--- src/rtl/alu_pkg.sv ---
// Opcodes of the shared execute-stage ALU and the multiply sequencer state encoding.
package alu_pkg;

   localparam logic [3:0] ALU_ADD = 4'b0000;
   localparam logic [3:0] ALU_SUB = 4'b0001;
   localparam logic [3:0] ALU_AND = 4'b0010;
   localparam logic [3:0] ALU_OR  = 4'b0011;
   localparam logic [3:0] ALU_SLL = 4'b0100;
   localparam logic [3:0] ALU_XOR = 4'b0101;
   localparam logic [3:0] ALU_SLT = 4'b0110;
   localparam logic [3:0] ALU_SRL = 4'b0111;
   localparam logic [3:0] ALU_SRA = 4'b1000;

   typedef enum logic [2:0] {IDLE, EVAL, ADD, SHL, SHR, DONE} mul_state_e;

endpackage

--- src/rtl/alu_mul_sequencer_if.sv ---
// Bundle of multiply request/response, pipeline ALU request and shared ALU port.
interface alu_mul_sequencer_if #(parameter int XLEN = 32);

   logic            Start;
   logic [XLEN-1:0] MulA;
   logic [XLEN-1:0] MulB;
   logic            Busy;
   logic            Done;
   logic [XLEN-1:0] Result;
   logic [3:0]      Pipe_ALU_Control;
   logic [XLEN-1:0] Pipe_SrcA;
   logic [XLEN-1:0] Pipe_SrcB;
   logic [3:0]      ALU_Control;
   logic [XLEN-1:0] SrcA;
   logic [XLEN-1:0] SrcB;
   logic [XLEN-1:0] ALUOut;
   logic            Zero;

   modport slave (
      input  Start, MulA, MulB, Pipe_ALU_Control, Pipe_SrcA, Pipe_SrcB, ALUOut, Zero,
      output Busy, Done, Result, ALU_Control, SrcA, SrcB
   );

   modport master (
      output Start, MulA, MulB, Pipe_ALU_Control, Pipe_SrcA, Pipe_SrcB, ALUOut, Zero,
      input  Busy, Done, Result, ALU_Control, SrcA, SrcB
   );

endinterface

--- src/rtl/alu_mul_sequencer.sv ---
// Shift-add multiplier (low XLEN bits of A*B) that borrows the shared ALU while busy
// and forwards the pipeline's ALU request when idle.
module alu_mul_sequencer
   import alu_pkg::*;
#(
   parameter int XLEN       = 32,
   parameter bit EARLY_TERM = 1'b1
) (
   input  logic                clk,
   input  logic                reset,
   alu_mul_sequencer_if.slave  bus
);

   localparam logic [5:0] CNT_LAST = 6'(XLEN - 1);

   mul_state_e      state_q;
   logic [XLEN-1:0] p_q, mcand_q, mplier_q, result_q;
   logic [5:0]      cnt_q;
   logic            busy_q, done_q;

   logic eval_fin, shr_fin;

   // EVAL sees the loaded multiplier; SHR decides on the freshly shifted value from the ALU.
   assign eval_fin = EARLY_TERM && (mplier_q == '0);
   assign shr_fin  = EARLY_TERM ? bus.Zero : (cnt_q == CNT_LAST);

   always_comb begin
      bus.ALU_Control = bus.Pipe_ALU_Control;
      bus.SrcA        = bus.Pipe_SrcA;
      bus.SrcB        = bus.Pipe_SrcB;
      unique case (state_q)
         EVAL: begin
            bus.ALU_Control = ALU_ADD;
            bus.SrcA        = '0;
            bus.SrcB        = '0;
         end
         ADD: begin
            bus.ALU_Control = ALU_ADD;
            bus.SrcA        = p_q;
            bus.SrcB        = mcand_q;
         end
         SHL: begin
            bus.ALU_Control = ALU_SLL;
            bus.SrcA        = mcand_q;
            bus.SrcB        = XLEN'(1);
         end
         SHR: begin
            bus.ALU_Control = ALU_SRL;
            bus.SrcA        = mplier_q;
            bus.SrcB        = XLEN'(1);
         end
         default: ;
      endcase
   end

   always_ff @(posedge clk) begin
      if (reset) begin
         state_q  <= IDLE;
         p_q      <= '0;
         mcand_q  <= '0;
         mplier_q <= '0;
         cnt_q    <= '0;
         result_q <= '0;
         busy_q   <= 1'b0;
         done_q   <= 1'b0;
      end else begin
         done_q <= 1'b0;
         unique case (state_q)
            IDLE: if (bus.Start) begin
               p_q      <= '0;
               mcand_q  <= bus.MulA;
               mplier_q <= bus.MulB;
               cnt_q    <= '0;
               busy_q   <= 1'b1;
               state_q  <= EVAL;
            end
            EVAL: if (eval_fin) begin
               result_q <= p_q;
               busy_q   <= 1'b0;
               done_q   <= 1'b1;
               state_q  <= DONE;
            end else begin
               state_q  <= mplier_q[0] ? ADD : SHL;
            end
            ADD: begin
               p_q     <= bus.ALUOut;
               state_q <= SHL;
            end
            SHL: begin
               mcand_q <= bus.ALUOut;
               state_q <= SHR;
            end
            SHR: begin
               mplier_q <= bus.ALUOut;
               cnt_q    <= cnt_q + 6'd1;
               if (shr_fin) begin
                  result_q <= p_q;
                  busy_q   <= 1'b0;
                  done_q   <= 1'b1;
                  state_q  <= DONE;
               end else begin
                  state_q  <= bus.ALUOut[0] ? ADD : SHL;
               end
            end
            DONE: state_q <= IDLE;
            default: state_q <= IDLE;
         endcase
      end
   end

   assign bus.Busy   = busy_q;
   assign bus.Done   = done_q;
   assign bus.Result = result_q;

endmodule
--- src/flat_wrapper.sv ---
// flat-port wrapper written by rule: the top's interface ports become plain ports
module alu_mul_sequencer_flat import alu_pkg::*;
#(
   parameter int XLEN       = 32,
   parameter bit EARLY_TERM = 1'b1
)
  (clk, reset, bus_Start, bus_MulA, bus_MulB, bus_Pipe_ALU_Control, bus_Pipe_SrcA, bus_Pipe_SrcB, bus_ALUOut, bus_Zero, bus_Busy, bus_Done, bus_Result, bus_ALU_Control, bus_SrcA, bus_SrcB);
  alu_mul_sequencer_if #(.XLEN(XLEN)) bus_i ();
  input  logic clk;
  input  logic reset;
  input wire logic [$bits(bus_i.Start)-1:0] bus_Start;
  input wire logic [$bits(bus_i.MulA)-1:0] bus_MulA;
  input wire logic [$bits(bus_i.MulB)-1:0] bus_MulB;
  input wire logic [$bits(bus_i.Pipe_ALU_Control)-1:0] bus_Pipe_ALU_Control;
  input wire logic [$bits(bus_i.Pipe_SrcA)-1:0] bus_Pipe_SrcA;
  input wire logic [$bits(bus_i.Pipe_SrcB)-1:0] bus_Pipe_SrcB;
  input wire logic [$bits(bus_i.ALUOut)-1:0] bus_ALUOut;
  input wire logic [$bits(bus_i.Zero)-1:0] bus_Zero;
  output wire logic [$bits(bus_i.Busy)-1:0] bus_Busy;
  output wire logic [$bits(bus_i.Done)-1:0] bus_Done;
  output wire logic [$bits(bus_i.Result)-1:0] bus_Result;
  output wire logic [$bits(bus_i.ALU_Control)-1:0] bus_ALU_Control;
  output wire logic [$bits(bus_i.SrcA)-1:0] bus_SrcA;
  output wire logic [$bits(bus_i.SrcB)-1:0] bus_SrcB;
  assign bus_i.Start = bus_Start;
  assign bus_i.MulA = bus_MulA;
  assign bus_i.MulB = bus_MulB;
  assign bus_i.Pipe_ALU_Control = bus_Pipe_ALU_Control;
  assign bus_i.Pipe_SrcA = bus_Pipe_SrcA;
  assign bus_i.Pipe_SrcB = bus_Pipe_SrcB;
  assign bus_i.ALUOut = bus_ALUOut;
  assign bus_i.Zero = bus_Zero;
  assign bus_Busy = bus_i.Busy;
  assign bus_Done = bus_i.Done;
  assign bus_Result = bus_i.Result;
  assign bus_ALU_Control = bus_i.ALU_Control;
  assign bus_SrcA = bus_i.SrcA;
  assign bus_SrcB = bus_i.SrcB;
  alu_mul_sequencer #(.XLEN(XLEN), .EARLY_TERM(EARLY_TERM)) u_core (.clk(clk), .reset(reset), .bus(bus_i));
endmodule
--- config.mk ---
export PLATFORM = asap7
export DESIGN_NAME = alu_mul_sequencer_flat
export DESIGN_NICKNAME = d
export VERILOG_FILES = /design/src/rtl/alu_pkg.sv /design/src/rtl/alu_mul_sequencer_if.sv /design/src/rtl/alu_mul_sequencer.sv /design/src/flat_wrapper.sv
export SDC_FILE = /design/constraint.sdc
export NUM_CORES = 1
export LEC_CHECK = 0
export ABC_CLOCK_PERIOD_IN_PS = 250
export BUFFER_PORTS_ARGS = -buffer_cell BUFx2_ASAP7_75t_R
export CORE_MARGIN = 2.5
export CORE_UTILIZATION = 49
export CORNER = TC
export DETAILED_ROUTE_END_ITERATION = 6
export PLACE_DENSITY = 0.8
export SLEW_MARGIN = 20
export SYNTH_ARGS = -nofsm -noshare
export SYNTH_HDL_FRONTEND = slang
export SYNTH_SLANG_ARGS = --single-unit
--- constraint.sdc ---
# times in ps, capacitances in fF
create_clock -name clk -period 250 [get_ports clk]
set_clock_uncertainty 10 [all_clocks]
set_input_delay 12.5 -clock clk [delete_from_list [all_inputs] [get_ports clk]]
set_output_delay 12.5 -clock clk [all_outputs]
set_load 10 [all_outputs]
Word-level counts from Yosys, hierarchy flattened --
Cells that the tools add are included. W data, S select, Z words.
Storage, ports and cells: word-level logic and storage cells 53, memories 0, latch bits 0, output and inout bits 102, register bits 133, memory bits (writable) 0, ROM bits 0, input port bits 168
Cells by class: order comparisons 0, multiply operators 0, equality and inequality tests 7, reductions and logical operators 14, divide/modulo/power cells 0, mux-type cells 25, bitwise operators 0, $add $sub $neg 0, shift operators 0
Operator list (number):
- $pmux W32 S2 | 4
- $mux W32 | 5
- $pmux W32 S4 | 1
- $pmux W32 S3 | 1
- $logic_not A32 Y1 | 1
- $pmux W3 S5 | 1
- $pmux W4 S3 | 1
- $mux W3 | 3
- $reduce_bool A2 Y1 | 4
- $mux W1 | 7
- $eq A3 B2 Y1 const B | 2
- $reduce_and A2 Y1 | 3
- $ne A2 B2 Y1 const B | 2
- $reduce_and A4 Y1 | 1
- $reduce_or A2 Y1 | 2
- $eq A3 B1 Y1 const B | 1
- $eq A3 B3 Y1 const B | 1
- $logic_not A3 Y1 | 1
- $pmux W1 S3 | 1
- $reduce_and A3 Y1 | 1
- $reduce_bool A3 Y1 | 1
- $ne A2 B1 Y1 const B | 1
- $pmux W1 S2 | 1

Longest topological paths before layout --
Gate-level depths: netlist of run 1.
depth after elaboration 3, gate-level depth with buffers 8, gate-level depth less buffers 5

Worst setup path before layout of run 1 --
OpenSTA, ideal clock, no wires.
path kind register to output, from register u_core.state_q[0], to output port bus_SrcA[1], cell stages (with the launch flop) 7, path slack -43.5 ps, path buffers 2, required time 227.5 ps, arrival time 271.0 ps, cells stage by stage DFFHQNx1 NAND2x2 XNOR2x2 BUFx3 BUFx2 AO22x1 AO21x1
Between the ends: cells in the longest elaborated chain, start to end 2, elaborated cells on any way between the ends 5, classes of those cells 4 x eq/ne; 1 x mux
Ends and longest elaborated chain:
- start, declared | line alu_mul_sequencer.sv:16 | mul_state_e state_q;
- start signal, assigned | line alu_mul_sequencer.sv:83 | state_q <= mplier_q[0] ? ADD : SHL;
- start signal, assigned | line alu_mul_sequencer.sv:102 | state_q <= bus.ALUOut[0] ? ADD : SHL;
- $eq A3 B3 Y1 (tied with other cells) | line alu_mul_sequencer.sv:31 | unique case (state_q)
- $pmux W32 S4 (*) | line alu_mul_sequencer.sv:31
- end, declared | line flat_wrapper.sv:23 | output wire logic [$bits(bus_i.SrcA)-1:0] bus_SrcA;
Mark *: on every way between the ends. The rest lies on a longest branch, timed or not.

Final worst setup path of run 1 --
from register u_core.state_q[1], to output port bus_SrcA[30]
The elaborated chain is that of the path after synthesis.

==> impl_metrics.csv, run 1 <==
group,metric,value,unit
outcome,status,"finished with violations",
outcome,violations,"setup timing",
placed_design,dp_hpwl,3.11,mm
routing,dr_total_vias,13600,
sta,period_minus_slack,374,ps
sta,period_share,1.49,
floorplan,rows,58,
hold_path,hp-class,"input pin to flop",
power_and_ir_drop,cellPowerDensity,13700,nW/um2
worst_setup_path,path_max_fanout,5,
power_and_ir_drop,vdd.ir_drop.worst,6.71,mV
routing,drc,0,
cells_and_area,post-route-util,0.764,
yosys,synthFlopType,"DFFHQNx1",
floorplan,initial_utilization,0.500,
routing,drt_pass1_iterations,6,
cells_and_area,nets,1787,
placed_design,gp_congestion,0.568,
sta,tightestPinTransition,107,ps
worst_setup_path,critPathKind,"flop to output port",
placed_design,dp_cells,1422,
cells_and_area,nFillCells,961,
global_routing,grtUsagem4,0.0605,
floorplan,core,248,um2
clock_tree,htreeDepth,4,
sta,setup_tns,-13041,ps
floorplan,pin_count,270,
placed_design,port_buffers,269,
clock_tree,cts_made_buffers,17,
clock_tree,clk_latency,85,ps
sta,hold_viol_final,0,
yosys,syn-num-nets,1206,
routing,wl_per_cell,2.98,um
routing,drt_iter0_drc,429,
yosys,yosysSeqAreaShare,0.313,
placed_design,place_area,150,um2
clock_tree,clock_path_buffers,2,
global_routing,grt_max_degree,68,
yosys,ys_warn_count,1,
sta,hold_ws,3.25,ps
clock_tree,cts.clk_slew.worst_paths,16,ps
worst_setup_path,required,228,ps
floorplan,chipHeight,20.9,um
sta,rsz0062_at_grt,"true",
global_routing,m3_usage,0.253,
yosys,synth_cells,1038,
floorplan,die_w,20.9,um
sta,max_freq,2680,MHz
yosys,synthesis.area,124,um2
sta,relSlewSlack,0.664,
yosys,yosysTopAreaCell,"DFFHQNx1",
worst_setup_path,start_kind,"flop",
clock_tree,clockRootBuffer,"BUFx4",
yosys,synthDistinctLibCells,31,
global_routing,grt_overflow,0,
sta,report.final.setup_viol,201,
cells_and_area,area_growth,52.9,%
sta,setup_ws,-124,ps
power_and_ir_drop,p_leak,202,nW
yosys,yosys_register_bits,133,
job,cap_violations,0,
cells_and_area,drive_above_1_share,0.608,
yosys,synthArstFlopShare,0,
yosys,syn_area_per_cell,0.119,um2
yosys,synth_top_cell_area_share,0.313,
routing,post_drt_via_cell_ratio,7.81,
sta,drv_slew,0,
floorplan,dieArea,437,um2
global_routing,grtUsageTotal,0.125,
global_routing,grt_pass1_vias,11800,
routing,wl,5.21,mm
worst_setup_path,cp-end-kind,"output port",
cells_and_area,instances_no_fill,1748,
clock_tree,clock-sinks,133,
cells_and_area,final_area,189,um2
clock_tree,tritoncts,"built",
cells_and_area,diodes,0,
global_routing,top_usage_layer,"M3",
yosys,synth_area_leaders,"DFFHQNx1 31%, AO22x1 10%, OR3x1 9.2%",
global_routing,grt_pass1_wl,6.85,mm
worst_setup_path,arrival,351,ps
routing,drt.antenna.violating_nets,0,
global_routing,m2_usage,0.245,
==> layout make-up <==
type                    instances  area, um2  area share
multi-input cells             700       74.7       0.394
well taps                     116       3.38      0.0179
repair buffers                659       61.3       0.324
clock inverters                 9      0.860     0.00454
clock buffers                  23       5.44      0.0287
flip-flops and latches        133       38.8       0.205
inverters                     108       4.84      0.0256
==> layer usage <==
metal  wire [um]  vias to the layer above
M1             -                     4806
M2          1500                     6930
M3          2470                     1565
M4           832                      336
M5           401                        6
M6             5                        2
M7             4                        -
==> repair_timing <==
action | CTS | global route
setup buffers | 18 | 19
cloned | 8 | 16
resized for setup | 251 | 114
setup endpoints to repair | 200 | 201
hold buffers | 229 | 10
pin swaps | 7 | 29
hold endpoints to repair | 100 | 10
==> metrics by stage <==
step / total power, mW / worst slack [ps]
after global routing: 2.63 / -131
after global placement: 1.54 / -34.9
final: 2.59 / -124
after detailed placement: 1.54 / -38.8
after CTS: 2.47 / -109
after floorplan: 1.34 / -20.2
==> synth_stat cells (2+ instances only) <==
library cell,count
AND2x2,106
AND3x1,3
AND4x1,8
AO21x1,104
AO221x1,2
AO22x1,94
BUFx2,72
BUFx3,21
BUFx4f,2
BUFx6f,2
DFFHQNx1,133
INVx1,107
NAND2x1,75
NAND3x1,32
NOR2x1,3
OA211x2,66
OA21x2,34
OAI22x1,32
OR3x1,130
==> cell usage in the layout, fill, tap and decap left out, types with 3 or more instances in the layout <==
master / count
BUFx2: 441
DFFHQNx1: 133
OR3x1: 130
BUFx6f: 125
INVx1: 103
AND2x2: 101
AO21x1: 71
BUFx3: 71
NAND2x1: 69
OA211x2: 66
AO22x1: 54
AO22x2: 40
OA21x2: 34
AO21x2: 33
OAI22x1: 32
NAND3x1: 32
BUFx10: 19
BUFx12f: 14
AND4x1: 8
NAND2x2: 7
AND2x4: 5
INVx3: 4
BUFx4: 4
BUFx24: 4
INVx5: 4
BUFx4f: 4
INVx2: 3
==> flip-flops by register name, summed over array words and instances (netlist names) <==
name,count
u_core.bus.Result,32
u_core.state_q,3
u_core.mcand_q,32
u_core.bus.Done,1
u_core.p_q,32
u_core.mplier_q,32
u_core.bus.Busy,1
==> path summary, 6_finish.rpt <==
| kind | start | endpoint | cells past startpoint | slack [ps] |
|---|---|---|---|---|
| worst max-delay path | u_core.state_q[1]$_SDFFE_PP0P_ | bus_SrcA[30] | 9 | -124 |
| worst min-delay path | bus_MulA[13] | u_core.mcand_q[13]$_SDFFE_PP0P_ | 5 | 3 |
| worst max register to register | u_core.state_q[0]$_SDFFE_PP0P_ | u_core.mcand_q[5]$_SDFFE_PP0P_ | 11 | -67 |
| worst min register to register | u_core.bus.Result[20]$_SDFFE_PP0P_ | u_core.bus.Result[20]$_SDFFE_PP0P_ | 2 | 61 |
==> worst max-delay path, cell delays in order, from the launching register on <==
cell and delay, ps:
DFFHQNx1 55, BUFx3 26, BUFx6f 20, NAND2x2 18, BUFx6f 25, BUFx6f 22, OAI22x1 14, AO22x1 32
AO21x2 28, BUFx6f 22
==> cell families after synthesis <==
logic type / synth area share
simple gates: 0.278
compound gates: 0.308
buf+inv: 0.0997
flops: 0.313
xor+xnor: 0.00130
==> power by group <==
part | switching [mW] | total [mW] | leakage, nW | internal, mW
clock | 0.295 | 0.777 | 9.39 | 0.482
sequential | 0.0442 | 0.752 | 29.6 | 0.708
combinational | 0.554 | 1.06 | 163 | 0.510
No activity file was read; power rests on OpenSTA's default activity.
==> inputs of run 2 (changes only) <==
==> constraint.sdc (replaced) <==
# times in ps, capacitances in fF
create_clock -name clk -period 250 [get_ports clk]
set_clock_uncertainty 10 [all_clocks]
set_input_delay 12.5 -clock clk [delete_from_list [all_inputs] [get_ports clk]]
set_output_delay 12.5 -clock clk [all_outputs]
set_load 5 [all_outputs]
==> run 2 against run 1 <==
Effect of this change:
- the flow still finishes with violations (setup timing)
- clock power about the same
- register-to-register slack got worse by 15 ps
- worst setup slack got worse by 5.8 ps
- clock-buffer cell count unchanged
- non-clock buffer count increased by 46
- die area unchanged
- sequential power about the same
- critical path depth decreased by 1
- via count increased by 1.5%
- sequential share of layout area decreased by 0.30 points
- maximum frequency decreased by 1.5%
- design area increased by 1.5%
- critical endpoint is now bus_SrcA[25]
==> impl_metrics.csv, run 2 (synthesis gave the netlist of run 1 again) <==
group,metric,value,unit
outcome,status,"finished with violations",
outcome,violations,"setup timing",
clock_tree,cts_made_buffers,17,
power_and_ir_drop,combPwrFrac,0.389,
routing,wl,5.41,mm
routing,dr_total_vias,13900,
worst_setup_path,arrival,357,ps
floorplan,rows,58,
sta,period_share,1.52,
cells_and_area,area_growth,55.2,%
sta,setup_ws,-129,ps
cells_and_area,nFillCells,973,
sta,tightestPinTransition,129,ps
routing,drt_iter0_drc,331,
clock_tree,clk_latency,90,ps
sta,hold_viol_final,0,
power_and_ir_drop,switchingPower,0.805,mW
sta,report.final.setup_viol,200,
routing,wl_per_cell,3.01,um
power_and_ir_drop,switching_share,0.322,
power_and_ir_drop,vdd.ir_drop.worst,5.75,mV
power_and_ir_drop,seqPwrFrac,0.300,
routing,wl_m4,995,um
worst_setup_path,crit_start,"u_core.state_q[2]$_SDFFE_PP0P_",
clock_tree,clockRootBuffer,"BUFx4",
routing,post_drt_via_cell_ratio,7.72,
routing,wl_m2,1.47,mm
clock_tree,clock_path_buffers,2,
hold_path,worstHoldStart,"bus_MulA[31]",
sta,setup_tns,-15300,ps
routing,top_layer,"M6",
routing,drc,0,
sta,drv_slew,0,
worst_setup_path,required,228,ps
power_and_ir_drop,p_clk_frac,0.311,
global_routing,grtUsageTotal,0.131,
sta,relSlewSlack,0.596,
global_routing,grt_max_degree,63,
worst_setup_path,start_kind,"flop",
clock_tree,tritoncts,"built",
global_routing,grt_pass1_vias,12200,
worst_setup_path,cp-end-kind,"output port",
routing,drt_pass1_iterations,4,
sta,hold_ws,1.06,ps
job,cap_violations,0,
sta,period_minus_slack,379,ps
placed_design,dp_hpwl,3.04,mm
worst_setup_path,critPathKind,"flop to output port",
floorplan,pin_count,270,
worst_setup_path,path_max_fanout,7,
global_routing,grt_pass1_wl,7.12,mm
sta,max_freq,2640,MHz
cells_and_area,final_common_cell,"BUFx2",
placed_design,place_area,150,um2
worst_setup_path,r2r_slack,-82,ps
floorplan,dieArea,437,um2
cells_and_area,nets,1833,
power_and_ir_drop,p_leak,204,nW
power_and_ir_drop,cellPowerDensity,13000,nW/um2
hold_path,hp-class,"input pin to flop",
clock_tree,clock-sinks,133,
power_and_ir_drop,p_int,1.70,mW
cells_and_area,drive_above_1_share,0.602,
floorplan,initial_utilization,0.500,
routing,drt.antenna.violating_nets,0,
cells_and_area,diodes,0,
worst_setup_path,timing.rr.start,"u_core.state_q[2]$_SDFFE_PP0P_",
cells_and_area,final_area,192,um2
clock_tree,cts.clk_slew.worst_paths,17,ps
clock_tree,htreeDepth,4,
cells_and_area,most-common-layout-cells,"476 x BUFx2, 133 x DFFHQNx1, 130 x OR3x1",
floorplan,die_w,20.9,um
routing,dr_wl_m3,2.53,mm
floorplan,core,248,um2
placed_design,port_buffers,269,
placed_design,gp_congestion,0.570,
floorplan,chipHeight,20.9,um
sta,rsz0062_at_grt,"true",
placed_design,place_ws,-33.7,ps
global_routing,grt_overflow,0,
-- run 2: critical path: stages, from the launching register on --
cell and delay [ps]:
DFFHQNx1 63, BUFx3 30, BUFx6f 19, NAND2x2 24
BUFx6f 31, OAI22x1 14, AO22x1 30, AO21x1 25
BUFx3 25
-- run 2: path summary, 6_finish.rpt --
kind | depth (start not counted) | endpoint
max | 8 | bus_SrcA[25]
min | 5 | u_core.mcand_q[31]$_SDFFE_PP0P_
max reg2reg | 9 | u_core.bus.Result[16]$_SDFFE_PP0P_
min reg2reg | 2 | u_core.bus.Busy$_SDFFE_PP0P_
-- run 2: cell type report --
type                       instances  area, um2  area share
multi-input combinational        700       74.0       0.385
timing repair buffer             705       64.5       0.336
sequential                       133       38.8       0.202
clock buffer                      23       5.39      0.0281
inverter                         108       4.84      0.0252
tap                              116       3.38      0.0176
clock inverter                     9       1.25     0.00653
-- run 2: stage by stage --
stage               utilization  total power [mW]  instances
floorplan                     -              1.24       1038
global route              0.775              2.54       1794
detailed placement        0.604              1.44       1419
global placement          0.604              1.43       1419
finish                    0.775              2.50       1794
CTS                       0.748              2.40       1732
-- run 2: timing repair --
item                                    CTS  global route
endpoints found under the hold margin   108            35
hold buffers                            237            35
cloned                                   25             9
resized for setup                       248            56
pin swaps                                74            15
setup buffers                            19            19
endpoints found under the setup margin  197           200
-- run 2: layer usage --
metal,vias up,GRT usage
M1,4898,-
M2,6996,0.248
M3,1613,0.263
M4,346,0.0749
M5,2,0.0543
M6,0,0
M7,-,0
-- run 2: power groups by stage --
stage          sequential (mW)  clock, mW  combinational (mW)
6_report                 0.751      0.778               0.974
5_1_grt                  0.752      0.791               0.993
4_1_cts                  0.748      0.768               0.879
3_5_place_dp             0.768          0               0.670
3_3_place_gp             0.768          0               0.665
2_1_floorplan            0.771          0               0.471
==> inputs of run 3 (changes only) <==
--- a/config.mk
+++ b/config.mk
@@ -5,14 +5,14 @@
 export SDC_FILE = /design/constraint.sdc
 export NUM_CORES = 1
 export LEC_CHECK = 0
+export ABC_AREA = 1
 export ABC_CLOCK_PERIOD_IN_PS = 250
 export BUFFER_PORTS_ARGS = -buffer_cell BUFx2_ASAP7_75t_R
 export CORE_MARGIN = 2.5
-export CORE_UTILIZATION = 49
+export CORE_UTILIZATION = 48
 export CORNER = TC
 export DETAILED_ROUTE_END_ITERATION = 6
 export PLACE_DENSITY = 0.8
-export SLEW_MARGIN = 20
 export SYNTH_ARGS = -nofsm -noshare
 export SYNTH_HDL_FRONTEND = slang
 export SYNTH_SLANG_ARGS = --single-unit
==> run 3 against run 2 <==
Effect of this change:
- the flow still finishes with violations (setup timing)
- clock-buffer cell count rose by 1
- sequential cell count did not move
- utilization rose by 1.1 points
- synthesized area fell by 8.3%
- power rose by 13%
- combinational power rose by 39%
- maximum frequency rose by 2.4%
- final cell count fell by 5.9%
- critical path depth rose by 1
- routed wire length fell by 13%
- critical path type unchanged
- largest cell class unchanged
- largest power group unchanged
==> impl_metrics.csv, run 3 <==
group,metric,value,unit
global_routing,grt_max_degree,72,
placed_design,place_ws,-37.8,ps
global_routing,grt_pass1_vias,11600,
sta,period_minus_slack,371,ps
worst_setup_path,critPathKind,"flop to output port",
power_and_ir_drop,switchingPower,0.981,mW
floorplan,pin_count,270,
sta,hold_viol_final,0,
clock_tree,tritoncts,"built",
cells_and_area,area.sequential,38.8,um2
power_and_ir_drop,p_leak,200,nW
routing,wl_per_cell,2.78,um
sta,rsz0062_at_grt,"true",
yosys,synthesis.area,114,um2
yosys,synth_area_leaders,"DFFHQNx1 34%, AND2x2 9.6%, AO32x1 8.7%",
routing,drc,0,
outcome,status,"finished with violations",
yosys,synth_cells,964,
floorplan,core,232,um2
worst_setup_path,path_max_fanout,9,
cells_and_area,area_growth,60.6,%
power_and_ir_drop,cellPowerDensity,15400,nW/um2
yosys,yosysTopAreaCell,"DFFHQNx1",
global_routing,grtUsageTotal,0.124,
power_and_ir_drop,p_clk_frac,0.239,
cells_and_area,post-route-util,0.786,
cells_and_area,final_common_cell,"BUFx2",
power_and_ir_drop,seqPwrFrac,0.283,
cells_and_area,drive_above_1_share,0.621,
placed_design,place_area,143,um2
cells_and_area,nFillCells,883,
cells_and_area,most-common-layout-cells,"439 x BUFx2, 132 x DFFHQNx1, 107 x INVx1",
yosys,syn-num-nets,1132,
floorplan,die_w,20.4,um
sta,report.final.setup_viol,200,
sta,setup_tns,-12436,ps
routing,post_drt_via_cell_ratio,7.46,
yosys,yosys-top-cells-count,"133 x DFFHQNx1, 124 x AND2x2, 114 x INVx1",
floorplan,initial_utilization,0.490,
hold_path,min_delay_path_depth,5,
yosys,synthArstFlopShare,0,
yosys,yosysSeqAreaShare,0.342,
yosys,synthFlopType,"DFFHQNx1",
clock_tree,cts_made_buffers,17,
routing,wl,4.70,mm
yosys,syn_area_per_cell,0.118,um2
worst_setup_path,cp-end-kind,"output port",
cells_and_area,nets,1732,
placed_design,port_buffers,269,
yosys,yosys_register_bits,133,
sta,setup_ws,-121,ps
power_and_ir_drop,p_total,2.82,mW
power_and_ir_drop,switching_share,0.348,
cells_and_area,instances_no_fill,1688,
sta,tightestPinTransition,108,ps
routing,drt.antenna.violating_nets,0,
floorplan,dieArea,415,um2
worst_setup_path,arrival,348,ps
clock_tree,clock_path_buffers,2,
sta,max_freq,2700,MHz
worst_setup_path,required,228,ps
sta,relSlewSlack,0.663,
clock_tree,clock-sinks,133,
yosys,ys_warn_count,1,
cells_and_area,multi_input_area,67.0,um2
clock_tree,htreeDepth,4,
job,cap_violations,0,
floorplan,rows,56,
routing,dr_total_vias,12600,
cells_and_area,diodes,0,
worst_setup_path,reg2reg_depth,13,
cells_and_area,final_area,182,um2
yosys,synth_top_cell_area_share,0.342,
sta,period_share,1.48,
floorplan,chipHeight,20.4,um
outcome,violations,"setup timing",
yosys,yosysMostFrequentCell,"DFFHQNx1",
placed_design,dp_cells,1366,
global_routing,grt_overflow,0,
placed_design,dp_hpwl,2.66,mm
yosys,synthDistinctLibCells,25,
worst_setup_path,start_kind,"flop",
sta,hold_ws,2.82,ps
power_and_ir_drop,vdd.ir_drop.worst,6.87,mV
power_and_ir_drop,p_int,1.84,mW
clock_tree,clockRootBuffer,"BUFx4",
hold_path,hp-class,"input pin to flop",
global_routing,grt_pass1_wl,6.47,mm
routing,drt_pass1_iterations,4,
clock_tree,cts.clk_slew.worst_paths,16,ps
routing,drt_iter0_drc,390,
power_and_ir_drop,combPwrFrac,0.478,
worst_setup_path,r2r_slack,-85,ps
clock_tree,clk_latency,85,ps
sta,drv_slew,0,
placed_design,gp_congestion,0.564,
## run 3: cell types whose count changed after synthesis, moves of 12 or more
cell / change
NAND2x1: +16
NAND3x1: -30
AND3x1: +37
OA21x2: -32
OR3x1: -108
NOR2x2: +12
OAI22x1: -23
AND2x2: +18
AO32x1: +84
BUFx3: -19
AO22x1: -94
NOR2x1: +52
OAI21x1: +33
AO21x1: -31
## run 3: what timing repair did
| item | in CTS | in global routing |
|---|---|---|
| resized for setup | 225 | 119 |
| cloned | 18 | 8 |
| setup buffers | 25 | 8 |
| hold buffers | 234 | 2 |
| setup endpoints to repair | 189 | 200 |
| pin swaps | 13 | 15 |
| endpoints found under the hold margin | 103 | 2 |
## run 3: critical path: stages, from the launching register on
cell and delay [ps]:
DFFHQNx1 53, BUFx3 24, NAND2x2 19, NOR2x2 19, NOR2x2 18, INVx5 19
BUFx12f 25, BUFx12f 19, AO32x2 38, BUFx6f 22
## run 3: layout make-up
class,count,share of cell area
multi-input combinational,630,0.367
timing repair buffer,667,0.344
sequential,133,0.213
inverter,115,0.0293
clock buffer,24,0.0254
tap,112,0.0179
clock inverter,7,0.00384
## run 3: worst paths after layout
| path | startpoint | endpoint |
|---|---|---|
| max | u_core.state_q[1]$_SDFFE_PP0P_ | bus_SrcB[22] |
| min | bus_MulA[31] | u_core.mcand_q[31]$_SDFFE_PP0P_ |
| max reg2reg | u_core.state_q[1]$_SDFFE_PP0P_ | u_core.bus.Result[0]$_SDFFE_PP0P_ |
| min reg2reg | u_core.p_q[6]$_SDFFE_PP0P_ | u_core.bus.Result[6]$_SDFFE_PP0P_ |
## run 3: metal layers
layer,global-route usage,wire length [um]
M6,0,0
M3,0.257,2270
M2,0.245,1310
M5,0.0468,309
M7,0,0
M4,0.0527,817
## run 3: kinds of logic after synthesis
family                 after synthesis  synth area share
AO/OA/AOI/OAI                      282             0.277
AND/OR/NAND/NOR                    348             0.276
flip-flops                         133             0.342
buffers and inverters              201             0.106
## run 3: power groups by stage
stage | logic [mW] | clock network, mW | registers, mW
after CTS | 1.23 | 0.670 | 0.794
after global placement | 0.981 | 0 | 0.813
after global routing | 1.38 | 0.690 | 0.800
after floorplan | 0.702 | 0 | 0.823
final | 1.35 | 0.674 | 0.797
after detailed placement | 0.989 | 0 | 0.814
